This design was run with a modified .lib file in place of the original IHP SG13G2 PDK's. Gate delays, capacitances and power were changed (see the excerpt below), so these are not the results of the original IHP SG13G2. The PDK's .lef, .gds and wire RC files are unchanged.

<file path="src/rtl/axis_frame_pkg.sv">
// Shared types and helpers for the AXI-Stream frame arbiter.
// Holds the FSM state encoding, source-index width helper and round-robin pick.
package axis_frame_pkg;

    localparam int MAX_SRC = 8;
    localparam int MAX_IDW = 3;

    typedef enum logic [1:0] {
        IDLE   = 2'd0,
        STREAM = 2'd1,
        PAD    = 2'd2
    } state_t;

    function automatic int calc_idw(input int n);
        return (n > 1) ? $clog2(n) : 1;
    endfunction

    // First requester strictly after 'last', wrapping modulo n; returns 'last' if none.
    function automatic logic [MAX_IDW-1:0] rr_next(input logic [MAX_SRC-1:0] req,
                                                   input logic [MAX_IDW-1:0] last,
                                                   input int n);
        logic [MAX_IDW-1:0] g;
        int idx;
        g = last;
        for (int k = n; k >= 1; k--) begin
            idx = (int'(last) + k) % n;
            if (req[idx[MAX_IDW-1:0]]) g = idx[MAX_IDW-1:0];
        end
        return g;
    endfunction

endpackage

</file>
<file path="src/rtl/rr_arbiter.sv">
// Combinational round-robin picker: next requester after last_grant.
module rr_arbiter
    import axis_frame_pkg::*;
#(
    parameter  int N_SRC = 2,
    localparam int IDW   = calc_idw(N_SRC)
) (
    input  logic [N_SRC-1:0] req_i,
    input  logic [IDW-1:0]   last_grant_i,
    output logic [IDW-1:0]   grant_o,
    output logic             any_req_o
);

    assign any_req_o = |req_i;
    assign grant_o   = IDW'(rr_next(MAX_SRC'(req_i), MAX_IDW'(last_grant_i), N_SRC));

endmodule

</file>
<file path="src/rtl/axis_frame_arbiter.sv">
// Frame-level round-robin arbiter muxing N_SRC AXI-Stream sources onto one DMA port.
// Optional AXIS_FRAME_TIMEOUT_EN closes a stalled frame with a zero pad beat.
module axis_frame_arbiter
    import axis_frame_pkg::*;
#(
    parameter  int N_SRC      = 2,
    parameter  int DATA_WIDTH = 32,
    parameter  int FRAME_LEN  = 16,
    parameter  int TIMEOUT    = 256,
    localparam int IDW        = calc_idw(N_SRC)
) (
    input  logic                        clk,
    input  logic                        rst_n,
    input  logic [N_SRC-1:0]            s_axis_tvalid,
    input  logic [N_SRC*DATA_WIDTH-1:0] s_axis_tdata,
    output logic [N_SRC-1:0]            s_axis_tready,
    output logic                        m_axis_tvalid,
    output logic [DATA_WIDTH-1:0]       m_axis_tdata,
    output logic                        m_axis_tlast,
    output logic [IDW-1:0]              m_axis_tid,
    input  logic                        m_axis_tready,
    output logic                        busy,
    output logic                        trunc_flag
);

    localparam int BCW = $clog2(FRAME_LEN + 1);

    state_t                              state_q, state_d;
    logic [IDW-1:0]                      grant_q, grant_d;
    logic [IDW-1:0]                      last_grant_q, last_grant_d;
    logic [BCW-1:0]                      beat_cnt_q, beat_cnt_d;
    logic [N_SRC-1:0][DATA_WIDTH-1:0]    src_data;
    logic [IDW-1:0]                      arb_grant;
    logic                                any_req;
    logic                                beat_last;

    assign src_data  = s_axis_tdata;
    assign beat_last = (beat_cnt_q == BCW'(FRAME_LEN - 1));
    assign busy      = (state_q != IDLE);

    rr_arbiter #(.N_SRC(N_SRC)) u_rr (
        .req_i        (s_axis_tvalid),
        .last_grant_i (last_grant_q),
        .grant_o      (arb_grant),
        .any_req_o    (any_req)
    );

`ifdef AXIS_FRAME_TIMEOUT_EN
    localparam int ICW = (TIMEOUT > 1) ? $clog2(TIMEOUT) : 1;
    logic [ICW-1:0] idle_cnt_q, idle_cnt_d;
    logic           trunc_q, trunc_d;

    assign trunc_flag = trunc_q;

    always_ff @(posedge clk or negedge rst_n) begin
        if (!rst_n) begin
            idle_cnt_q <= '0;
            trunc_q    <= 1'b0;
        end else begin
            idle_cnt_q <= idle_cnt_d;
            trunc_q    <= trunc_d;
        end
    end
`else
    wire unused_timeout = (TIMEOUT > 0);
    assign trunc_flag = 1'b0;
`endif

    always_ff @(posedge clk or negedge rst_n) begin
        if (!rst_n) begin
            state_q      <= IDLE;
            grant_q      <= '0;
            last_grant_q <= IDW'(N_SRC - 1);
            beat_cnt_q   <= '0;
        end else begin
            state_q      <= state_d;
            grant_q      <= grant_d;
            last_grant_q <= last_grant_d;
            beat_cnt_q   <= beat_cnt_d;
        end
    end

    always_comb begin
        state_d       = state_q;
        grant_d       = grant_q;
        last_grant_d  = last_grant_q;
        beat_cnt_d    = beat_cnt_q;
        s_axis_tready = '0;
        m_axis_tvalid = 1'b0;
        m_axis_tdata  = '0;
        m_axis_tlast  = 1'b0;
        m_axis_tid    = '0;
`ifdef AXIS_FRAME_TIMEOUT_EN
        idle_cnt_d    = idle_cnt_q;
        trunc_d       = trunc_q;
`endif
        case (state_q)
            IDLE: begin
                if (any_req) begin
                    grant_d    = arb_grant;
                    beat_cnt_d = '0;
                    state_d    = STREAM;
`ifdef AXIS_FRAME_TIMEOUT_EN
                    idle_cnt_d = '0;
`endif
                end
            end
            STREAM: begin
                // Pure pass-through; grant is frozen until the tlast handshake.
                m_axis_tvalid          = s_axis_tvalid[grant_q];
                m_axis_tdata           = src_data[grant_q];
                m_axis_tid             = grant_q;
                m_axis_tlast           = beat_last;
                s_axis_tready[grant_q] = m_axis_tready;
                if (s_axis_tvalid[grant_q] && m_axis_tready) begin
                    if (beat_last) begin
                        last_grant_d = grant_q;
                        beat_cnt_d   = '0;
                        state_d      = IDLE;
                    end else begin
                        beat_cnt_d = beat_cnt_q + BCW'(1);
                    end
                end
`ifdef AXIS_FRAME_TIMEOUT_EN
                // Only a silent source ages the frame; DMA back-pressure does not.
                if (s_axis_tvalid[grant_q]) begin
                    idle_cnt_d = '0;
                end else if (idle_cnt_q == ICW'(TIMEOUT - 1)) begin
                    idle_cnt_d = '0;
                    state_d    = PAD;
                end else begin
                    idle_cnt_d = idle_cnt_q + ICW'(1);
                end
`endif
            end
`ifdef AXIS_FRAME_TIMEOUT_EN
            PAD: begin
                m_axis_tvalid = 1'b1;
                m_axis_tlast  = 1'b1;
                m_axis_tid    = grant_q;
                if (m_axis_tready) begin
                    trunc_d      = 1'b1;
                    last_grant_d = grant_q;
                    beat_cnt_d   = '0;
                    state_d      = IDLE;
                end
            end
`endif
            default: state_d = IDLE;
        endcase
    end

endmodule

</file>
<file path="config.mk">
export PLATFORM = ihp-sg13g2
export DESIGN_NAME = axis_frame_arbiter
export DESIGN_NICKNAME = d
export VERILOG_FILES = /design/src/rtl/axis_frame_pkg.sv /design/src/rtl/rr_arbiter.sv /design/src/rtl/axis_frame_arbiter.sv
export SDC_FILE = /design/constraint.sdc
export NUM_CORES = 1
export LEC_CHECK = 0
export ABC_AREA = 0
export BUFFER_PORTS_ARGS = -buffer_cell sg13g2_buf_2
export CAP_MARGIN = 30
export CORE_MARGIN = 25
export CORE_UTILIZATION = 39
export DETAILED_ROUTE_END_ITERATION = 10
export GPL_TIMING_DRIVEN = 0
export LIB_FILES = /design/modified/sg13g2_stdcell_typ_1p20V_25C.lib
export PLACE_DENSITY = 0.81
export SETUP_SLACK_MARGIN = 0.5
export SYNTH_ARGS = -nofsm -noshare
export SYNTH_HDL_FRONTEND = slang
export SYNTH_HIERARCHICAL = 1
export SYNTH_SLANG_ARGS = --single-unit
</file>
<file path="constraint.sdc">
create_clock -name clk -period 1.1 [get_ports clk]
set_input_delay 0 -clock clk [delete_from_list [all_inputs] [get_ports clk]]
set_output_delay 0 -clock clk [all_outputs]
set_load 0.01 [all_outputs]
</file>
<file path="ihp-sg13g2_excerpts/config.mk">
# Excerpt of ihp-sg13g2/config.mk
# The design's config.mk overrides what is set with ?=.
export DONT_USE_CELLS += \
sg13g2_lgcp_1 \
sg13g2_sighold \
sg13g2_slgcp_1 \
sg13g2_dfrbp_2
export CORE_MARGIN ?= 17.5
export PLACE_DENSITY ?= 0.65
export MIN_ROUTING_LAYER    ?= Metal2
export MAX_ROUTING_LAYER    ?= Metal5
</file>
<file path="ihp-sg13g2_excerpts/tech.lef">
# Excerpt of ihp-sg13g2/lef/sg13g2_tech.lef
LAYER Metal1
  TYPE ROUTING ;
  DIRECTION HORIZONTAL ;
  PITCH 0.42 ;
  WIDTH 0.16 ;
END Metal1
LAYER Metal2
  TYPE ROUTING ;
  DIRECTION VERTICAL ;
  PITCH 0.48 ;
  WIDTH 0.20 ;
END Metal2
LAYER Metal3
  TYPE ROUTING ;
  DIRECTION HORIZONTAL ;
  PITCH 0.42 ;
  WIDTH 0.20 ;
END Metal3
LAYER Metal4
  TYPE ROUTING ;
  DIRECTION VERTICAL ;
  PITCH 0.48 ;
  WIDTH 0.20 ;
END Metal4
LAYER Metal5
  TYPE ROUTING ;
  DIRECTION HORIZONTAL ;
  PITCH 0.42 ;
  WIDTH 0.20 ;
END Metal5
# Excerpt of ihp-sg13g2/lef/sg13g2_stdcell.lef
SITE CoreSite
  CLASS CORE ;
  SIZE 0.48 BY 3.78 ;
END CoreSite
</file>
<file path="ihp-sg13g2_excerpts/setRC.tcl">
# Excerpt of ihp-sg13g2/setRC.tcl
# kohm/um and pF/um, for estimates until the routed wires are extracted.
set_layer_rc -layer Metal2 -resistance 2.53519E-03 -capacitance 1.69121E-04
set_layer_rc -layer Metal3 -resistance 1.54329E-03 -capacitance 1.82832E-04
set_layer_rc -layer Metal4 -resistance 6.31424E-04 -capacitance 1.66454E-04
set_layer_rc -layer Metal5 -resistance 6.84051E-04 -capacitance 8.57431E-05
set_wire_rc -signal -resistance 2.07259E-03 -capacitance 1.73072E-04
set_wire_rc -clock -resistance 2.48603E-03 -capacitance 1.44812E-04
</file>
<file path="ihp-sg13g2_excerpts/modified/cells.lib">
/* Modified .lib (not the original IHP SG13G2 values) */
/* An excerpt, not the whole library; the values are the modified ones that the flow read. Cells:
   for some kinds of gate, the type with the most instances after synthesis of run 1. It also covers
   part of the worst setup path after layout of run 1. Delay tables are given for some arcs of that
   path, cut to the rows and columns near its slews and loads. Further tables are examples, with
   their first few index points only. Everything else is left out. */
/* /design/modified/sg13g2_stdcell_typ_1p20V_25C.lib (modified) */
library (sg13g2_stdcell_typ_1p20V_25C) {
  delay_model : table_lookup;
  capacitive_load_unit (1,pf);
  leakage_power_unit : "1pW";
  time_unit : "1ns";
  voltage_unit : "1V";
  input_threshold_pct_fall : 50;
  input_threshold_pct_rise : 50;
  nom_voltage : 1.2;
  output_threshold_pct_fall : 50;
  output_threshold_pct_rise : 50;
  slew_lower_threshold_pct_fall : 20;
  slew_lower_threshold_pct_rise : 20;
  slew_upper_threshold_pct_fall : 80;
  slew_upper_threshold_pct_rise : 80;
  power_lut_template (POWER_7x7ds1) {
    variable_1 : input_transition_time;
    variable_2 : total_output_net_capacitance;
  }
  lu_table_template (TIMING_DELAY_7x7ds1) {
    variable_1 : input_net_transition;
    variable_2 : total_output_net_capacitance;
  }
  power_lut_template (passive_POWER_7x1ds1) {
    variable_1 : input_transition_time;
  }
  cell (sg13g2_a21oi_1) {
    area : 9.072;
    cell_leakage_power : 277.034;
    pin (Y) {
      direction : "output";
      function : "!((A1*A2)+B1)";
      internal_power () {
        related_pin : "B1";
        rise_power (POWER_7x7ds1) {
          index_1 ("0.0186, 0.0966, 0.174");
          index_2 ("0.001, 0.0234");
          values ( \
            "0.00182997, 0.00219508", \
            "0.00178146, 0.00199201", \
            "0.00190712, 0.00192954" \
          );
        }
      }
    }
    pin (A1) {
      direction : "input";
      capacitance : 0.002381;
      rise_capacitance : 0.00235888;
      fall_capacitance : 0.00240312;
    }
    pin (A2) {
      direction : "input";
      capacitance : 0.0024091;
      rise_capacitance : 0.0024457;
      fall_capacitance : 0.0023725;
    }
    pin (B1) {
      direction : "input";
      capacitance : 0.00227385;
      rise_capacitance : 0.00232955;
      fall_capacitance : 0.00221815;
    }
  }
  cell (sg13g2_a21oi_2) {
    area : 14.5152;
    pin (Y) {
      direction : "output";
      function : "!((A1*A2)+B1)";
      timing () {
        related_pin : "A1";
        timing_sense : negative_unate;
        timing_type : combinational;
        cell_rise (TIMING_DELAY_7x7ds1) {
          index_1 ("0.0186, 0.0966, 0.174");
          index_2 ("0.001, 0.0468");
          values ( \
            "0.0525077, 0.21958", \
            "0.0827764, 0.259398", \
            "0.0986947, 0.292766" \
          );
        }
      }
    }
    pin (A1) {
      direction : "input";
      capacitance : 0.0045923;
      rise_capacitance : 0.00454891;
      fall_capacitance : 0.00463569;
    }
    pin (A2) {
      direction : "input";
      capacitance : 0.00480342;
      rise_capacitance : 0.00487537;
      fall_capacitance : 0.00473147;
    }
    pin (B1) {
      direction : "input";
      capacitance : 0.00445569;
      rise_capacitance : 0.0045675;
      fall_capacitance : 0.00434386;
    }
  }
  cell (sg13g2_and3_1) {
    area : 12.7008;
    cell_leakage_power : 325.59;
    pin (X) {
      direction : "output";
      function : "(A*B*C)";
      timing () {
        related_pin : "A";
        timing_sense : positive_unate;
        timing_type : combinational;
        cell_rise (TIMING_DELAY_7x7ds1) {
          index_1 ("0.0186, 0.0966, 0.174");
          index_2 ("0.001, 0.0234, 0.039");
          values ( \
            "0.0943954, 0.173783, 0.219945", \
            "0.127785, 0.207709, 0.254172", \
            "0.152091, 0.233627, 0.280114" \
          );
        }
      }
    }
    pin (A) {
      direction : "input";
      capacitance : 0.00256108;
      rise_capacitance : 0.00255389;
      fall_capacitance : 0.00256826;
    }
    pin (B) {
      direction : "input";
      capacitance : 0.00253955;
      rise_capacitance : 0.0025821;
      fall_capacitance : 0.00249701;
    }
    pin (C) {
      direction : "input";
      capacitance : 0.0025477;
      rise_capacitance : 0.00260238;
      fall_capacitance : 0.00249303;
    }
  }
  cell (sg13g2_buf_1) {
    area : 7.2576;
    cell_leakage_power : 189.745;
    pin (X) {
      direction : "output";
      function : "A";
    }
    pin (A) {
      direction : "input";
      capacitance : 0.00244446;
      rise_capacitance : 0.00247615;
      fall_capacitance : 0.00241277;
    }
  }
  cell (sg13g2_buf_16) {
    area : 45.36;
    pin (X) {
      direction : "output";
      function : "A";
      timing () {
        related_pin : "A";
        timing_sense : positive_unate;
        timing_type : combinational;
        cell_fall (TIMING_DELAY_7x7ds1) {
          index_1 ("0.0186, 0.0966, 0.174");
          index_2 ("0.001, 0.3744");
          values ( \
            "0.0789036, 0.16195", \
            "0.125196, 0.20986", \
            "0.155933, 0.243149" \
          );
        }
      }
    }
    pin (A) {
      direction : "input";
      capacitance : 0.0184139;
      rise_capacitance : 0.0187227;
      fall_capacitance : 0.0181051;
    }
  }
  cell (sg13g2_buf_2) {
    area : 9.072;
    pin (X) {
      direction : "output";
      function : "A";
      timing () {
        related_pin : "A";
        timing_sense : positive_unate;
        timing_type : combinational;
        cell_fall (TIMING_DELAY_7x7ds1) {
          index_1 ("0.0186, 0.0966");
          index_2 ("0.001, 0.0468");
          values ( \
            "0.0763096, 0.15321", \
            "0.121661, 0.200186" \
          );
        }
      }
    }
    pin (A) {
      direction : "input";
      capacitance : 0.0028288;
      rise_capacitance : 0.00287604;
      fall_capacitance : 0.00278156;
    }
  }
  cell (sg13g2_dfrbpq_1) {
    area : 48.9888;
    cell_leakage_power : 1000.61;
    pin (Q) {
      direction : "output";
      function : "IQ";
      timing () {
        related_pin : "CLK";
        timing_sense : non_unate;
        timing_type : rising_edge;
        cell_fall (TIMING_DELAY_7x7ds1) {
          index_1 ("0.0186, 0.0966, 0.174");
          index_2 ("0.001, 0.0234, 0.039");
          values ( \
            "0.161999, 0.219574, 0.255918", \
            "0.201489, 0.259196, 0.295683", \
            "0.228036, 0.285712, 0.32216" \
          );
        }
      }
    }
    pin (CLK) {
      direction : "input";
      capacitance : 0.00296356;
      rise_capacitance : 0.0031772;
      fall_capacitance : 0.0027143;
      internal_power () {
        rise_power (passive_POWER_7x1ds1) {
          index_1 ("0.0186, 0.0966");
          values ( \
            "0.0134771, 0.0130058" \
          );
        }
      }
    }
    pin (D) {
      direction : "input";
      capacitance : 0.00151899;
      rise_capacitance : 0.0015082;
      fall_capacitance : 0.0015298;
    }
    pin (RESET_B) {
      direction : "input";
      capacitance : 0.00544273;
      rise_capacitance : 0.00545335;
      fall_capacitance : 0.00543387;
    }
    ff (IQ,IQN) {
      clear : "RESET_B'";
      clocked_on : "CLK";
      next_state : "D";
    }
  }
  cell (sg13g2_inv_1) {
    area : 5.4432;
    cell_leakage_power : 109.626;
    pin (Y) {
      direction : "output";
      function : "!(A)";
      timing () {
        related_pin : "A";
        timing_sense : negative_unate;
        timing_type : combinational;
        cell_rise (TIMING_DELAY_7x7ds1) {
          index_1 ("0.0186, 0.0966, 0.174");
          index_2 ("0.001, 0.0234");
          values ( \
            "0.0234438, 0.0967825", \
            "0.0454101, 0.145212", \
            "0.0563836, 0.183574" \
          );
        }
      }
    }
    pin (A) {
      direction : "input";
      capacitance : 0.00326889;
      rise_capacitance : 0.00332789;
      fall_capacitance : 0.00320991;
    }
  }
  cell (sg13g2_mux2_1) {
    area : 18.144;
    cell_leakage_power : 352.265;
    pin (X) {
      direction : "output";
      function : "(!S*A0)+(S*A1)";
      timing () {
        related_pin : "A0";
        timing_sense : positive_unate;
        timing_type : combinational;
        cell_rise (TIMING_DELAY_7x7ds1) {
          index_1 ("0.0186, 0.0966");
          index_2 ("0.001, 0.0234");
          values ( \
            "0.0769849, 0.1458", \
            "0.111591, 0.18073" \
          );
        }
      }
    }
    pin (A0) {
      direction : "input";
      capacitance : 0.00222444;
      rise_capacitance : 0.00225841;
      fall_capacitance : 0.00219046;
    }
    pin (A1) {
      direction : "input";
      capacitance : 0.00230769;
      rise_capacitance : 0.00234152;
      fall_capacitance : 0.00227386;
    }
    pin (S) {
      direction : "input";
      capacitance : 0.00404025;
      rise_capacitance : 0.00407727;
      fall_capacitance : 0.00400322;
    }
  }
  cell (sg13g2_nand2b_1) {
    area : 9.072;
    cell_leakage_power : 280.387;
    pin (Y) {
      direction : "output";
      function : "!(!A_N*B)";
      timing () {
        related_pin : "A_N";
        timing_sense : positive_unate;
        timing_type : combinational;
        cell_fall (TIMING_DELAY_7x7ds1) {
          index_1 ("0.0186, 0.0966");
          index_2 ("0.001, 0.0234");
          values ( \
            "0.0607708, 0.153925", \
            "0.0920124, 0.185742" \
          );
        }
      }
      internal_power () {
        related_pin : "B";
        rise_power (POWER_7x7ds1) {
          index_1 ("0.0186, 0.0966, 0.174");
          index_2 ("0.001, 0.0234, 0.039");
          values ( \
            "0.00197597, 0.00212406, 0.00209872", \
            "0.00183605, 0.00199648, 0.00201985", \
            "0.00196215, 0.00193813, 0.00197352" \
          );
        }
      }
    }
    pin (A_N) {
      direction : "input";
      capacitance : 0.00237671;
      rise_capacitance : 0.00240843;
      fall_capacitance : 0.002345;
    }
    pin (B) {
      direction : "input";
      capacitance : 0.00320689;
      rise_capacitance : 0.00333233;
      fall_capacitance : 0.00308146;
    }
  }
  cell (sg13g2_nor3_1) {
    area : 9.072;
    cell_leakage_power : 271.941;
    pin (Y) {
      direction : "output";
      function : "!(A+B+C)";
      timing () {
        related_pin : "A";
        timing_sense : negative_unate;
        timing_type : combinational;
        cell_rise (TIMING_DELAY_7x7ds1) {
          index_1 ("0.0186, 0.0966");
          index_2 ("0.001, 0.0234");
          values ( \
            "0.0606456, 0.217726", \
            "0.0808486, 0.239357" \
          );
        }
      }
    }
    pin (A) {
      direction : "input";
      capacitance : 0.00316153;
      rise_capacitance : 0.00311864;
      fall_capacitance : 0.00320441;
    }
    pin (B) {
      direction : "input";
      capacitance : 0.00317337;
      rise_capacitance : 0.00316328;
      fall_capacitance : 0.00318347;
    }
    pin (C) {
      direction : "input";
      capacitance : 0.0030437;
      rise_capacitance : 0.00312499;
      fall_capacitance : 0.00296241;
    }
  }
  cell (sg13g2_o21ai_1) {
    area : 9.072;
    cell_leakage_power : 211.489;
    pin (Y) {
      direction : "output";
      function : "!((A1+A2)*B1)";
      timing () {
        related_pin : "A1";
        timing_sense : negative_unate;
        timing_type : combinational;
        cell_rise (TIMING_DELAY_7x7ds1) {
          index_1 ("0.0186, 0.0966");
          index_2 ("0.001, 0.0234, 0.039");
          values ( \
            "0.0701836, 0.234808, 0.347533", \
            "0.100116, 0.268834, 0.381856" \
          );
        }
      }
    }
    pin (A1) {
      direction : "input";
      capacitance : 0.00333783;
      rise_capacitance : 0.00342954;
      fall_capacitance : 0.00324613;
    }
    pin (A2) {
      direction : "input";
      capacitance : 0.00330719;
      rise_capacitance : 0.00349226;
      fall_capacitance : 0.00312212;
    }
    pin (B1) {
      direction : "input";
      capacitance : 0.00317753;
      rise_capacitance : 0.00326662;
      fall_capacitance : 0.00308844;
    }
  }
  cell (sg13g2_or2_1) {
    area : 9.072;
    cell_leakage_power : 232.088;
    pin (X) {
      direction : "output";
      function : "(A+B)";
      timing () {
        related_pin : "A";
        timing_sense : positive_unate;
        timing_type : combinational;
        cell_rise (TIMING_DELAY_7x7ds1) {
          index_1 ("0.0186, 0.0966");
          index_2 ("0.001, 0.0234, 0.039");
          values ( \
            "0.0586214, 0.127235, 0.172405", \
            "0.0972716, 0.166429, 0.211655" \
          );
        }
      }
    }
    pin (A) {
      direction : "input";
      capacitance : 0.00204906;
      rise_capacitance : 0.00204122;
      fall_capacitance : 0.0020569;
    }
    pin (B) {
      direction : "input";
      capacitance : 0.00190661;
      rise_capacitance : 0.00194964;
      fall_capacitance : 0.00186357;
    }
  }
  cell (sg13g2_tielo) {
    area : 7.2576;
    cell_leakage_power : 160.239;
    pin (L_LO) {
      direction : "output";
      function : "0";
    }
  }
  cell (sg13g2_xnor2_1) {
    area : 14.5152;
    cell_leakage_power : 457.702;
    pin (Y) {
      direction : "output";
      function : "!(A^B)";
      timing () {
        related_pin : "A";
        timing_sense : non_unate;
        timing_type : combinational;
        cell_rise (TIMING_DELAY_7x7ds1) {
          index_1 ("0.0186, 0.0966, 0.174");
          index_2 ("0.001, 0.0234");
          values ( \
            "0.0446048, 0.15286", \
            "0.067189, 0.179238", \
            "0.0812187, 0.202021" \
          );
        }
      }
    }
    pin (A) {
      direction : "input";
      capacitance : 0.00455365;
      rise_capacitance : 0.00458053;
      fall_capacitance : 0.00452677;
    }
    pin (B) {
      direction : "input";
      capacitance : 0.00412153;
      rise_capacitance : 0.00413878;
      fall_capacitance : 0.00410428;
    }
  }
}
</file>
The following results are with the modified .lib, not the original.
; The excerpt's cells in the synthesized netlist of run 1
[synth_cell_usage]
columns = cell_type, count, area_um2
row1 = a21oi_1, 34, 308.4
row2 = nand2b_1, 33, 299.4
row3 = buf_1, 10, 72.6
row4 = dfrbpq_1, 8, 391.9
row5 = o21ai_1, 5, 45.4
row6 = inv_1, 5, 27.2
row7 = mux2_1, 2, 36.3
row8 = xnor2_1, 2, 29.0
row9 = and3_1, 2, 25.4
row10 = buf_2, 2, 18.1
row11 = nor3_1, 2, 18.1
row12 = or2_1, 1, 9.1
row13 = tielo, 1, 7.3
row14 = other types (11), 52, 451.7
row15 = all cells, 159, 1740.0

; Cell delays on the worst setup path of the routed design of run 1
; Extracted parasitics: loads include the wires, and delays are computed at the effective capacitance, not at the whole load.
[layout_launch]
kind = reg-to-output
launch_clock_arrival_ns = 0.1949
[layout_arcs]
columns = cell_type, pins, edge_in_out, wire_delay_in_ns, input_transition_ns, load_pF, arc_delay_ns
row1 = dfrbpq_1, CLK -> Q, rise -> fall, 0.0000, 0.0555, 0.0094, 0.2023
row2 = buf_8, A -> X, fall -> fall, 0.0000, 0.0395, 0.0484, 0.1120
row3 = buf_16, A -> X, fall -> fall, 0.0004, 0.0411, 0.0234, 0.0972
row4 = buf_16, A -> X, fall -> fall, 0.0003, 0.0263, 0.0416, 0.0924
row5 = buf_2, A -> X, fall -> fall, 0.0008, 0.0296, 0.0086, 0.0954
row6 = nand2b_1, A_N -> Y, fall -> fall, 0.0001, 0.0328, 0.0082, 0.0962
row7 = a21oi_2, A1 -> Y, fall -> rise, 0.0001, 0.0583, 0.0051, 0.0832
row8 = buf_2, A -> X, rise -> rise, 0.0000, 0.0684, 0.0150, 0.1270
[layout_capture]
arrival_ns = 1.1026
t_required_ns = 1.1000
setup_slack_ns = -0.0026

The following results are with the modified .lib, not the original.
==> results of run 1 <==
-- through the flow --
step	hold WS, ns	power [W]
2_1_floorplan	0.0594	0.00166
3_3_place_gp	0.278	0.00231
3_5_place_dp	0.274	0.00237
4_1_cts	0.102	0.00293
5_1_grt	0.0944	0.00318
6_report	0.103	0.00298
-- worst paths after layout --
kind / startpoint / to / slack (ns) / cells after the start
setup / recovery: grant_q / m_axis_tdata[7] / -0.003 / 7
hold / removal: rst_n / state_q[0] / 0.10 / 1
setup reg to reg: grant_q / beat_cnt_q[0] / 0.05 / 6
hold reg to reg: last_grant_q / last_grant_q / 0.31 / 2
max in group asynchronous: rst_n / grant_q / 0.97 / 1
min in group clk: s_axis_tvalid[1] / grant_q / 0.12 / 3
-- repair_timing --
action / 4_1_cts / 5_1_grt
pin swaps: 5 / 2
setup endpoints to repair: 46 / 46
setup buffers: 4 / 5
gates resized for setup: 44 / 10
-- logic make-up (layout without fill, tap and decap cells) --
kind of cell	Yosys count	count (layout)
and+or+nand+nor	85	85
AOI/OAI and AO/OA	40	40
buffers and inverters	18	147
DFF	8	8
xor gates and xnor gates	4	4
muxes	3	3
other	1	1
-- power groups by stage --
stage                     clock network (W)  logic (W)  registers (W)
after global routing               0.000125    0.00233       0.000725
after CTS                          0.000116    0.00210       0.000715
final                              0.000113    0.00215       0.000717
after floorplan                           0   0.000951       0.000708
after detailed placement                  0    0.00165       0.000724
after global placement                    0    0.00158       0.000724
-- sequential cells by signal (all words and copies together) (netlist names) --
| signal | count |
|---|---|
| state_q | 1 |
| grant_q | 1 |
| last_grant_q | 1 |
| beat_cnt_q | 5 |
-- layout make-up --
| cell class | count | area [sq um] |
|---|---|---|
| Fill cell | 204 | 934 |
| Clock buffer | 3 | 27.2 |
| Tie cell | 1 | 7.26 |
| Buffer | 13 | 194 |
| Inverter | 5 | 29.0 |
| Multi-Input combinational cell | 132 | 1300 |
| Sequential cell | 8 | 394 |
| Timing Repair Buffer | 126 | 1370 |
-- layout by cell type (no fill, tap or decap), types with 2 or more instances in the layout --
master,count
mux2_1,2
and3_1,2
nand4_1,2
nand3_1,6
xor2_1,2
o21ai_1,5
a21oi_2,15
a21oi_1,19
nor2_1,2
and2_1,2
buf_2,118
buf_8,9
xnor2_1,2
inv_1,4
dfrbpq_1,7
nand2_1,29
buf_16,5
nand2b_1,33
buf_1,9
nand2_2,4
-- per-layer routing --
| metal | vias to the layer above | routed length [um] | global-route usage [%] |
|---|---|---|---|
| Metal1 | 788 | - | - |
| Metal2 | 711 | 4540 | 20.5 |
| Metal3 | 46 | 2990 | 9.97 |
| Metal4 | 0 | 242 | 0 |
| Metal5 | - | 0 | 0 |
==> results by group, run 1 <==
Yosys
  • Sequential area share after synthesis: 22.5%
  • Count leader, synth: a21oi_1
  • Post-synth top area share: 22.5%
  • Post-Syn Nets: 228
  • Synth warnings: 4
  • Yosys reg bits: 8
  • Cells after Synth: roughly 160
  • Area leader, netlist: dfrbpq_1
  • Multiplexer share of the synthesized area: 3.23%
  • Top_reg_cell synth: dfrbpq_1
  • Syn Std Cell Area: 1740 sq um
  • Yosys cell types: 24
  • Top post-synthesis cells by area: dfrbpq_1, a21oi_1, nand2b_1
  • XOR/XNOR Fraction of Synth Area: under 10%
  • Combinational family with the most area after synthesis: simple AND/OR/NAND/NOR gates
  • Synth cell count leaders: a21oi_1, nand2_1, nand2b_1, buf_1, dfrbpq_1
  • Syn Area/Cell: 10.9 sq um
  • Compound-Gate Fraction of Synth Area: 21.0%
  • Simple-gate portion of the synthesized area: between 40% and 50%

Global routing
  • Global-route wire length before repair: 10900 um
  • Total gr overflow: 0
  • Vias in the first global route: 1447
  • Initial antenna violation count: 0
  • Global Route Usage Sum: ~7.3%
  • Largest net degree at the start of global routing: 9

Critical path
  • Worst setup SP type: register
  • Kind of critical path: register to output port
  • Crit. End Element: output port
  • Crit path largest cell delay: 0.20 ns
  • Critical Path Fanout Max: 7
  • Critical-path cell list: buf_8 -> buf_16 -> buf_16 -> buf_2 -> nand2b_1 -> a21oi_2 -> buf_2
  • Slowest cell on crit path: dfrbpq_1
  • Worst path required time: ~1.1 ns
  • CP Data Arrival Time: between 1 and 1.5 ns
  • Worst path bufs/invs: 5
  • CP top delay family: buffers and inverters

Route
  • Drt first pass iters: 4
  • Wirelength per Cell: 27.0 um
  • Routed WL: 7770 um
  • Vias/cell: roughly 5.4
  • Drt drc: 0
  • Via count: 1545
  • Initial drt markers: slightly above 80
  • ANT nets after route: 0

Timing
  • Least-Margin Pin Slew: 0.157 ns
  • Final hold violation count: 0
  • Slew headroom: 93.7%
  • Peak Freq: 907 MHz
  • Setup slack after layout: -0.00260 ns
  • Final Cycle Share: 100%
  • Worst Skew: around 0.0043 ns
  • Final-report max-slew violation count: 0
  • TNS Setup: -0.00260 ns
  • Final setup fails: 1
  • RSZ-0062 raised after global routing: true
  • Post-route minimum period: 1.10 ns
  • Max-fanout violation count: 0

Pwr
  • Sequential share of power: 24.0%
  • Leakage power: 199 nW
  • Sw frac: 35.1%
  • Maximum VDD drop: around 10 mV
  • Clock power share: 3.8%
  • Net Switching: 0.00105 W
  • Comb pwr share: 72.2%
  • Cell Pwr Density: 898 nW/um^2
  • P_int: 0.00193 W

Final layout
  • Final core occ: 78.0%
  • Share of cells above drive strength 1: 54.5%
  • N_diodes: 0
  • Final std cells w/o fill: between 200 and 300
  • P&R area growth vs syn: 90.9%
  • Final #Nets: 359
  • Final Cell Area: 3320 sq um

Clocking
  • Clk sink count: 8
  • Hold buffers post-CTS: 0
  • Clk pin slew, worst setup/hold paths: approximately 0.06 ns
  • Latest clock arrival within the worst-skew pair: 0.20 ns
  • Clock root buffer master: buf_2
  • Clock Path Buffers: 2
  • H-Tree Depth: 1
  • CTS tree: built
  • Num CTS Buffers: 3

Placement
  • Post-DP HPWL: 6430 um
  • GPL Wtd Cong: 0.605
  • Pre-CTS WS: -0.162 ns
  • DP Area: 2840 sq um
  • IO buf count: 106
  • Placed Cells: 276

Floorplan
  • Starting Density: 40.9%
  • IO Pins: 108
  • Placement row count: 17
  • Area of the core: roughly 4300 sq um
  • Die Wd: around 120 um
  • Tapcells: 0
  • Die Ht: around 120 um
  • Die Area: 13600 sq um

Job
  • Maxcap violations: 0

Min path
  • Hold Crit Class: primary input to async pin

Run status
  • Failing checks: setup timing
  • Status: complete, but fails checks
No activity file was read; power rests on OpenSTA's default activity.
==> run 2: changes to the inputs <==
--- a/config.mk
+++ b/config.mk
@@ -8,7 +8,7 @@
 export ABC_AREA = 0
 export BUFFER_PORTS_ARGS = -buffer_cell sg13g2_buf_2
 export CAP_MARGIN = 30
-export CORE_MARGIN = 25
+export CORE_MARGIN = 17
 export CORE_UTILIZATION = 39
 export DETAILED_ROUTE_END_ITERATION = 10
 export GPL_TIMING_DRIVEN = 0
The following results are with the modified .lib, not the original.
==> run 2 against run 1 <==
  * The flow still finishes with violations (setup timing)
  * Global-route usage increased by 1.8 points
  * Core utilization about the same
  * Sequential power about the same
  * Largest cell class unchanged
  * Critical endpoint is now last_grant_q
==> results by group, run 2 (same netlist as run 1, synthesis figures left out) <==
Critical path
  • Critical Path Fanout Max: 7
  • Kind of critical path: register to register
  • CP Data Arrival Time: 1.20 ns
  • Worst path required time: 1.18 ns
  • Crit. End Element: register
  • Worst setup SP type: register

Clocking
  • Clk sink count: 8
  • H-Tree Depth: 1
  • Clk pin slew, worst setup/hold paths: 0.07 ns
  • Clock root buffer master: buf_2
  • Clock Path Buffers: 2
  • Num CTS Buffers: 3
  • Hold buffers post-CTS: 0
  • Latest clock arrival within the worst-skew pair: 0.20 ns
  • CTS tree: built

Final layout
  • Final core occ: 78.0%
  • N_diodes: 0
  • Final #Nets: around 360
  • Fill cells: about 220
  • P&R area growth vs syn: 90.8%
  • Final Cell Area: 3320 sq um
  • Most frequent cells in the layout: buf_2, nand2b_1, nand2_1, a21oi_1, a21oi_2
  • Most flops, register: beat_cnt_q
  • Max reg flops: 5
  • Share of cells above drive strength 1: 54.5%
  • Most common cell after layout, fill and taps aside: buf_2

Route
  • Drt drc: 0
  • Via count: 1447
  • Initial drt markers: 51
  • Vias/cell: 5.02
  • ANT nets after route: 0
  • Routed WL: ~7000 um
  • Wirelength per Cell: 23.7 um
  • Drt first pass iters: 4

Pwr
  • Net Switching: 0.00106 W
  • Maximum VDD drop: 9.34 mV
  • Leakage power: 191 nW
  • Comb pwr share: 72.9%
  • P_int: 0.00202 W
  • Sequential share of power: between 20% and 30%
  • Cell Pwr Density: 926 nW/um^2
  • Clock power share: 3.8%
  • Sw frac: 34.4%

Placement
  • IO buf count: 106
  • Pre-CTS WS: -0.189 ns
  • GPL Wtd Cong: 0.519
  • DP Area: around 2800 sq um
  • Post-DP HPWL: 5510 um

Timing
  • Final hold violation count: 0
  • Peak Freq: between 800 and 900 MHz
  • Max-fanout violation count: 0
  • Post-route minimum period: about 1.1 ns
  • Final setup fails: 6
  • Tightest hold margin: approximately 0.11 ns
  • Worst Skew: 0.00542 ns
  • RSZ-0062 raised after global routing: true
  • Slew headroom: 92.3%
  • Least-Margin Pin Slew: 0.192 ns
  • Final Cycle Share: 102%
  • Setup slack after layout: -0.0254 ns
  • Final-report max-slew violation count: 0

Floorplan
  • Tapcells: 0
  • Placement row count: 17
  • Die Area: ~10000 sq um
  • IO Pins: around 110
  • Area of the core: approximately 4300 sq um
  • Starting Density: 40.9%
  • Die Ht: slightly above 100 um
  • Die Wd: 101 um

Run status
  • Failing checks: setup timing
  • Status: complete, but fails checks

Global routing
  • Global-route wire length before repair: 9960 um
  • Vias in the first global route: 1477
  • Largest net degree at the start of global routing: 9
  • Global Route Usage Sum: slightly above 9%
  • Total gr overflow: 0
  • Initial antenna violation count: 0

Min path
  • Hold Crit Class: primary input to async pin

Job
  • Maxcap violations: 0
## run 2: cell count changes in the layout (fill, tap and decap cells not counted)
cell	delta
a21oi_1	-1
a21oi_2	+1
buf_1	+3
buf_16	-1
buf_2	-4
buf_8	+2
dfrbpq_1	-1
dfrbpq_2	+1
nand2_1	-1
nand2_2	+1
## run 2: layout make-up
cell class	instances	area [sq um]	share of cell area, %
Inverter	5	29.0	0.874
Clock buffer	3	27.2	0.820
Tie cell	1	7.26	0.219
Sequential cell	8	396	11.9
Timing Repair Buffer	126	1340	40.4
Multi-Input combinational cell	132	1310	39.5
Buffer	13	209	6.28
## run 2: what timing repair did
action	4_1_cts	5_1_grt
cloned	0	0
pin swaps	7	5
setup buffers	6	3
endpoints found under the setup margin	46	46
gates resized for setup	46	11
## run 2: per-stage QoR
| step | cells | setup TNS [ns] | power, W |
|---|---|---|---|
| floorplan | 159 | 0 | 0.00166 |
| global placement | 265 | 0 | 0.00228 |
| detailed placement | 276 | -1.17 | 0.00235 |
| CTS | 285 | -0.0981 | 0.00297 |
| global route | 288 | -1.75 | 0.00325 |
| finish | 288 | -0.0793 | 0.00308 |
## run 2: worst paths after layout
check | startpoint | endpoint | slack (ns) | depth (start not counted)
worst min register to register | last_grant_q | last_grant_q | 0.31 | 2
worst max register to register | grant_q | last_grant_q | -0.03 | 9
worst min-delay path | rst_n | grant_q | 0.11 | 1
min in group clk | s_axis_tvalid[1] | grant_q | 0.11 | 3
worst max-delay path | grant_q | last_grant_q | -0.03 | 9
max in group asynchronous | rst_n | beat_cnt_q[4] | 0.96 | 1
## run 2: critical path, cell delays in order (launching register included)
cell	delay (ns)
dfrbpq_2	0.21
buf_8	0.11
buf_16	0.10
buf_16	0.09
buf_16	0.09
buf_16	0.09
buf_1	0.10
buf_8	0.10
nand3_1	0.03
nor2b_1	0.07
## run 2: power groups by stage
stage / combinational (W) / sequential [W] / clock, W
3_5_place_dp: 0.00163 / 0.000721 / 0
6_report: 0.00224 / 0.000716 / 0.000117
3_3_place_gp: 0.00156 / 0.000721 / 0
2_1_floorplan: 0.000951 / 0.000708 / 0
4_1_cts: 0.00214 / 0.000710 / 0.000121
5_1_grt: 0.00239 / 0.000727 / 0.000132
## run 2: routing by layer
layer,vias to the layer above,routed length [um],GRT usage (%)
Metal1,784,-,-
Metal3,19,2670,12.2
Metal5,-,0,0
Metal2,644,4050,25.9
Metal4,0,111,0
==> run 3: changes to the inputs <==
--- a/config.mk
+++ b/config.mk
@@ -11,9 +11,8 @@
 export CORE_MARGIN = 17
 export CORE_UTILIZATION = 39
 export DETAILED_ROUTE_END_ITERATION = 10
-export GPL_TIMING_DRIVEN = 0
 export LIB_FILES = /design/modified/sg13g2_stdcell_typ_1p20V_25C.lib
-export PLACE_DENSITY = 0.81
+export PLACE_DENSITY = 0.8
 export SETUP_SLACK_MARGIN = 0.5
 export SYNTH_ARGS = -nofsm -noshare
 export SYNTH_HDL_FRONTEND = slang
The following results are with the modified .lib, not the original.
==> run 3 against run 2 <==
  * The flow now finishes without violations
  * First-iteration DRC count up 49%
  * Fmax up 10%
  * Clock skew up 0.0017 ns
  * Via count up 4.4%
  * Cell area up 2.4%
  * Setup slack better by 0.11 ns
  * Power up 1.4%
  * Count of clock-buffer cells in the layout unchanged
  * Routed wire length up 6.0%
  * Sequential power up 6.1%
  * Hold slack better by 0.0096 ns
==> results by group, run 3 (same netlist as run 1, synthesis figures left out) <==
Run status
  • Status: finished, final reports clean

Route
  • Vias/cell: 5.38
  • Initial drt markers: 76
  • Wirelength per Cell: between 20 and 30 um
  • Routed WL: 7240 um
  • Via count: 1511
  • Drt drc: 0
  • ANT nets after route: 0
  • Drt first pass iters: 4

Floorplan
  • IO Pins: roughly 110
  • Tapcells: 0
  • Die Wd: a little over 100 um
  • Die Area: between 10000 and 15000 sq um
  • Placement row count: 17
  • Starting Density: between 40 and 50%
  • Die Ht: roughly 100 um
  • Area of the core: around 4300 sq um

Global routing
  • Global-route wire length before repair: 9910 um
  • Vias in the first global route: 1432
  • Largest net degree at the start of global routing: 9
  • Initial antenna violation count: 0
  • Total gr overflow: 0
  • Global Route Usage Sum: approximately 9.3%

Pwr
  • Cell Pwr Density: 917 nW/um^2
  • Maximum VDD drop: 7.65 mV
  • Net Switching: 0.00109 W
  • Sw frac: 35.1%
  • Leakage power: 187 nW
  • P_int: 0.00202 W
  • Comb pwr share: 71.9%
  • Clock power share: under 10%
  • Sequential share of power: roughly a quarter

Critical path
  • Worst path required time: ~1.2 ns
  • CP Data Arrival Time: 1.08 ns
  • Crit path largest cell delay: between 0.2 and 0.3 ns
  • Slowest cell on crit path: dfrbpq_2
  • Worst setup SP type: register
  • Crit. End Element: register
  • Critical path origin: grant_q
  • Critical-path cell list: buf_1 -> mux2_2 -> and2_2 -> xnor2_1 -> o21ai_1
  • Crit Reg-Reg Startpoint: grant_q
  • Critical Path Fanout Max: 5
  • Kind of critical path: register to register

Timing
  • Final setup fails: 0
  • Final Cycle Share: between 90% and 100%
  • Slew headroom: ~93%
  • Worst Skew: 0.00716 ns
  • Least-Margin Pin Slew: 0.164 ns
  • TNS Setup: 0 ns
  • RSZ-0062 raised after global routing: true
  • Post-route minimum period: between 1 and 1.5 ns
  • Final-report max-slew violation count: 0
  • Final hold violation count: 0
  • Peak Freq: around 1000 MHz
  • Tightest hold margin: 0.118 ns
  • Max-fanout violation count: 0

Clocking
  • Clock Path Buffers: 2
  • Num CTS Buffers: 3
  • Latest clock arrival within the worst-skew pair: 0.20 ns
  • Hold buffers post-CTS: 0
  • Clock root buffer master: buf_2
  • Clk pin slew, worst setup/hold paths: 0.07 ns
  • CTS tree: built
  • H-Tree Depth: 1
  • Clk sink count: 8

Final layout
  • Final #Nets: 352
  • Most frequent cells in the layout: buf_2, a21oi_2, nand2b_1, nand2_1, buf_8
  • Most flops, register: beat_cnt_q
  • Final Cell Area: 3400 sq um
  • Max reg flops: 5
  • N_diodes: 0
  • Share of cells above drive strength 1: 63.7%
  • Final core occ: 79.9%
  • P&R area growth vs syn: 95.4%
  • Most common cell after layout, fill and taps aside: buf_2

Min path
  • Hold Crit Class: primary input to async pin

Placement
  • IO buf count: 106
  • DP Area: 2790 sq um
  • GPL Wtd Cong: approximately 0.54
  • Post-DP HPWL: 5290 um

Job
  • Maxcap violations: 0
run 3: repair_timing:
action / in CTS / in global routing
setup endpoints to repair: 46 / 46
setup buffers: 7 / 1
gates resized for setup: 67 / 16
pin swaps: 28 / 8
run 3: area by class of cell:
| type | instances | area (sq um) |
|---|---|---|
| Clock buffer | 3 | 27.2 |
| Fill cell | 195 | 856 |
| Timing Repair Buffer | 132 | 1520 |
| Sequential cell | 8 | 401 |
| Inverter | 5 | 32.7 |
| Tie cell | 1 | 7.26 |
| Multi-Input combinational cell | 132 | 1410 |
run 3: power groups by stage:
stage	Combinational, W	Clock, W	Sequential (W)
final	0.00224	0.000116	0.000760
after global routing	0.00240	0.000130	0.000775
after CTS	0.00211	0.000120	0.000755
after detailed placement	0.00151	0	0.000734
after global placement	0.00149	0	0.000734
after floorplan	0.000951	0	0.000708
run 3: routing by layer:
| layer | part of all wire, % | up-vias | GRT usage [%] | wire (um) |
|---|---|---|---|---|
| Metal5 | 0.44 | - | 0 | 32 |
| Metal4 | 4.2 | 3 | 0.698 | 307 |
| Metal3 | 35 | 45 | 11.4 | 2540 |
| Metal2 | 60 | 691 | 27.2 | 4350 |
| Metal1 | - | 772 | - | - |
run 3: critical path, delay by kind of cell (launching register included):
family                    cells  cell delay [ns]
xor gates and xnor gates      1             0.08
AOI/OAI and AO/OA             1             0.09
and+or+nand+nor               1             0.13
DFF                           1             0.26
buffers and inverters         1             0.12
muxes                         1             0.20
run 3: stage by stage:
stage / setup WS [ns] / instances / power (W)
floorplan: 0.245 / 159 / 0.00166
finish: 0.0805 / 281 / 0.00312
CTS: 0.0879 / 280 / 0.00298
detailed placement: 0.142 / 270 / 0.00224
global route: 0.0145 / 281 / 0.00330
global placement: 0.168 / 270 / 0.00222
run 3: worst paths after layout:
check	end	slack (ns)	cells past startpoint
worst max-delay path	beat_cnt_q[0]	0.08	5
worst min-delay path	state_q[0]	0.12	1
worst max register to register	beat_cnt_q[0]	0.08	5
worst min register to register	last_grant_q	0.30	2
max in group asynchronous	beat_cnt_q[0]	0.95	1
min in group clk	beat_cnt_q[2]	0.13	4
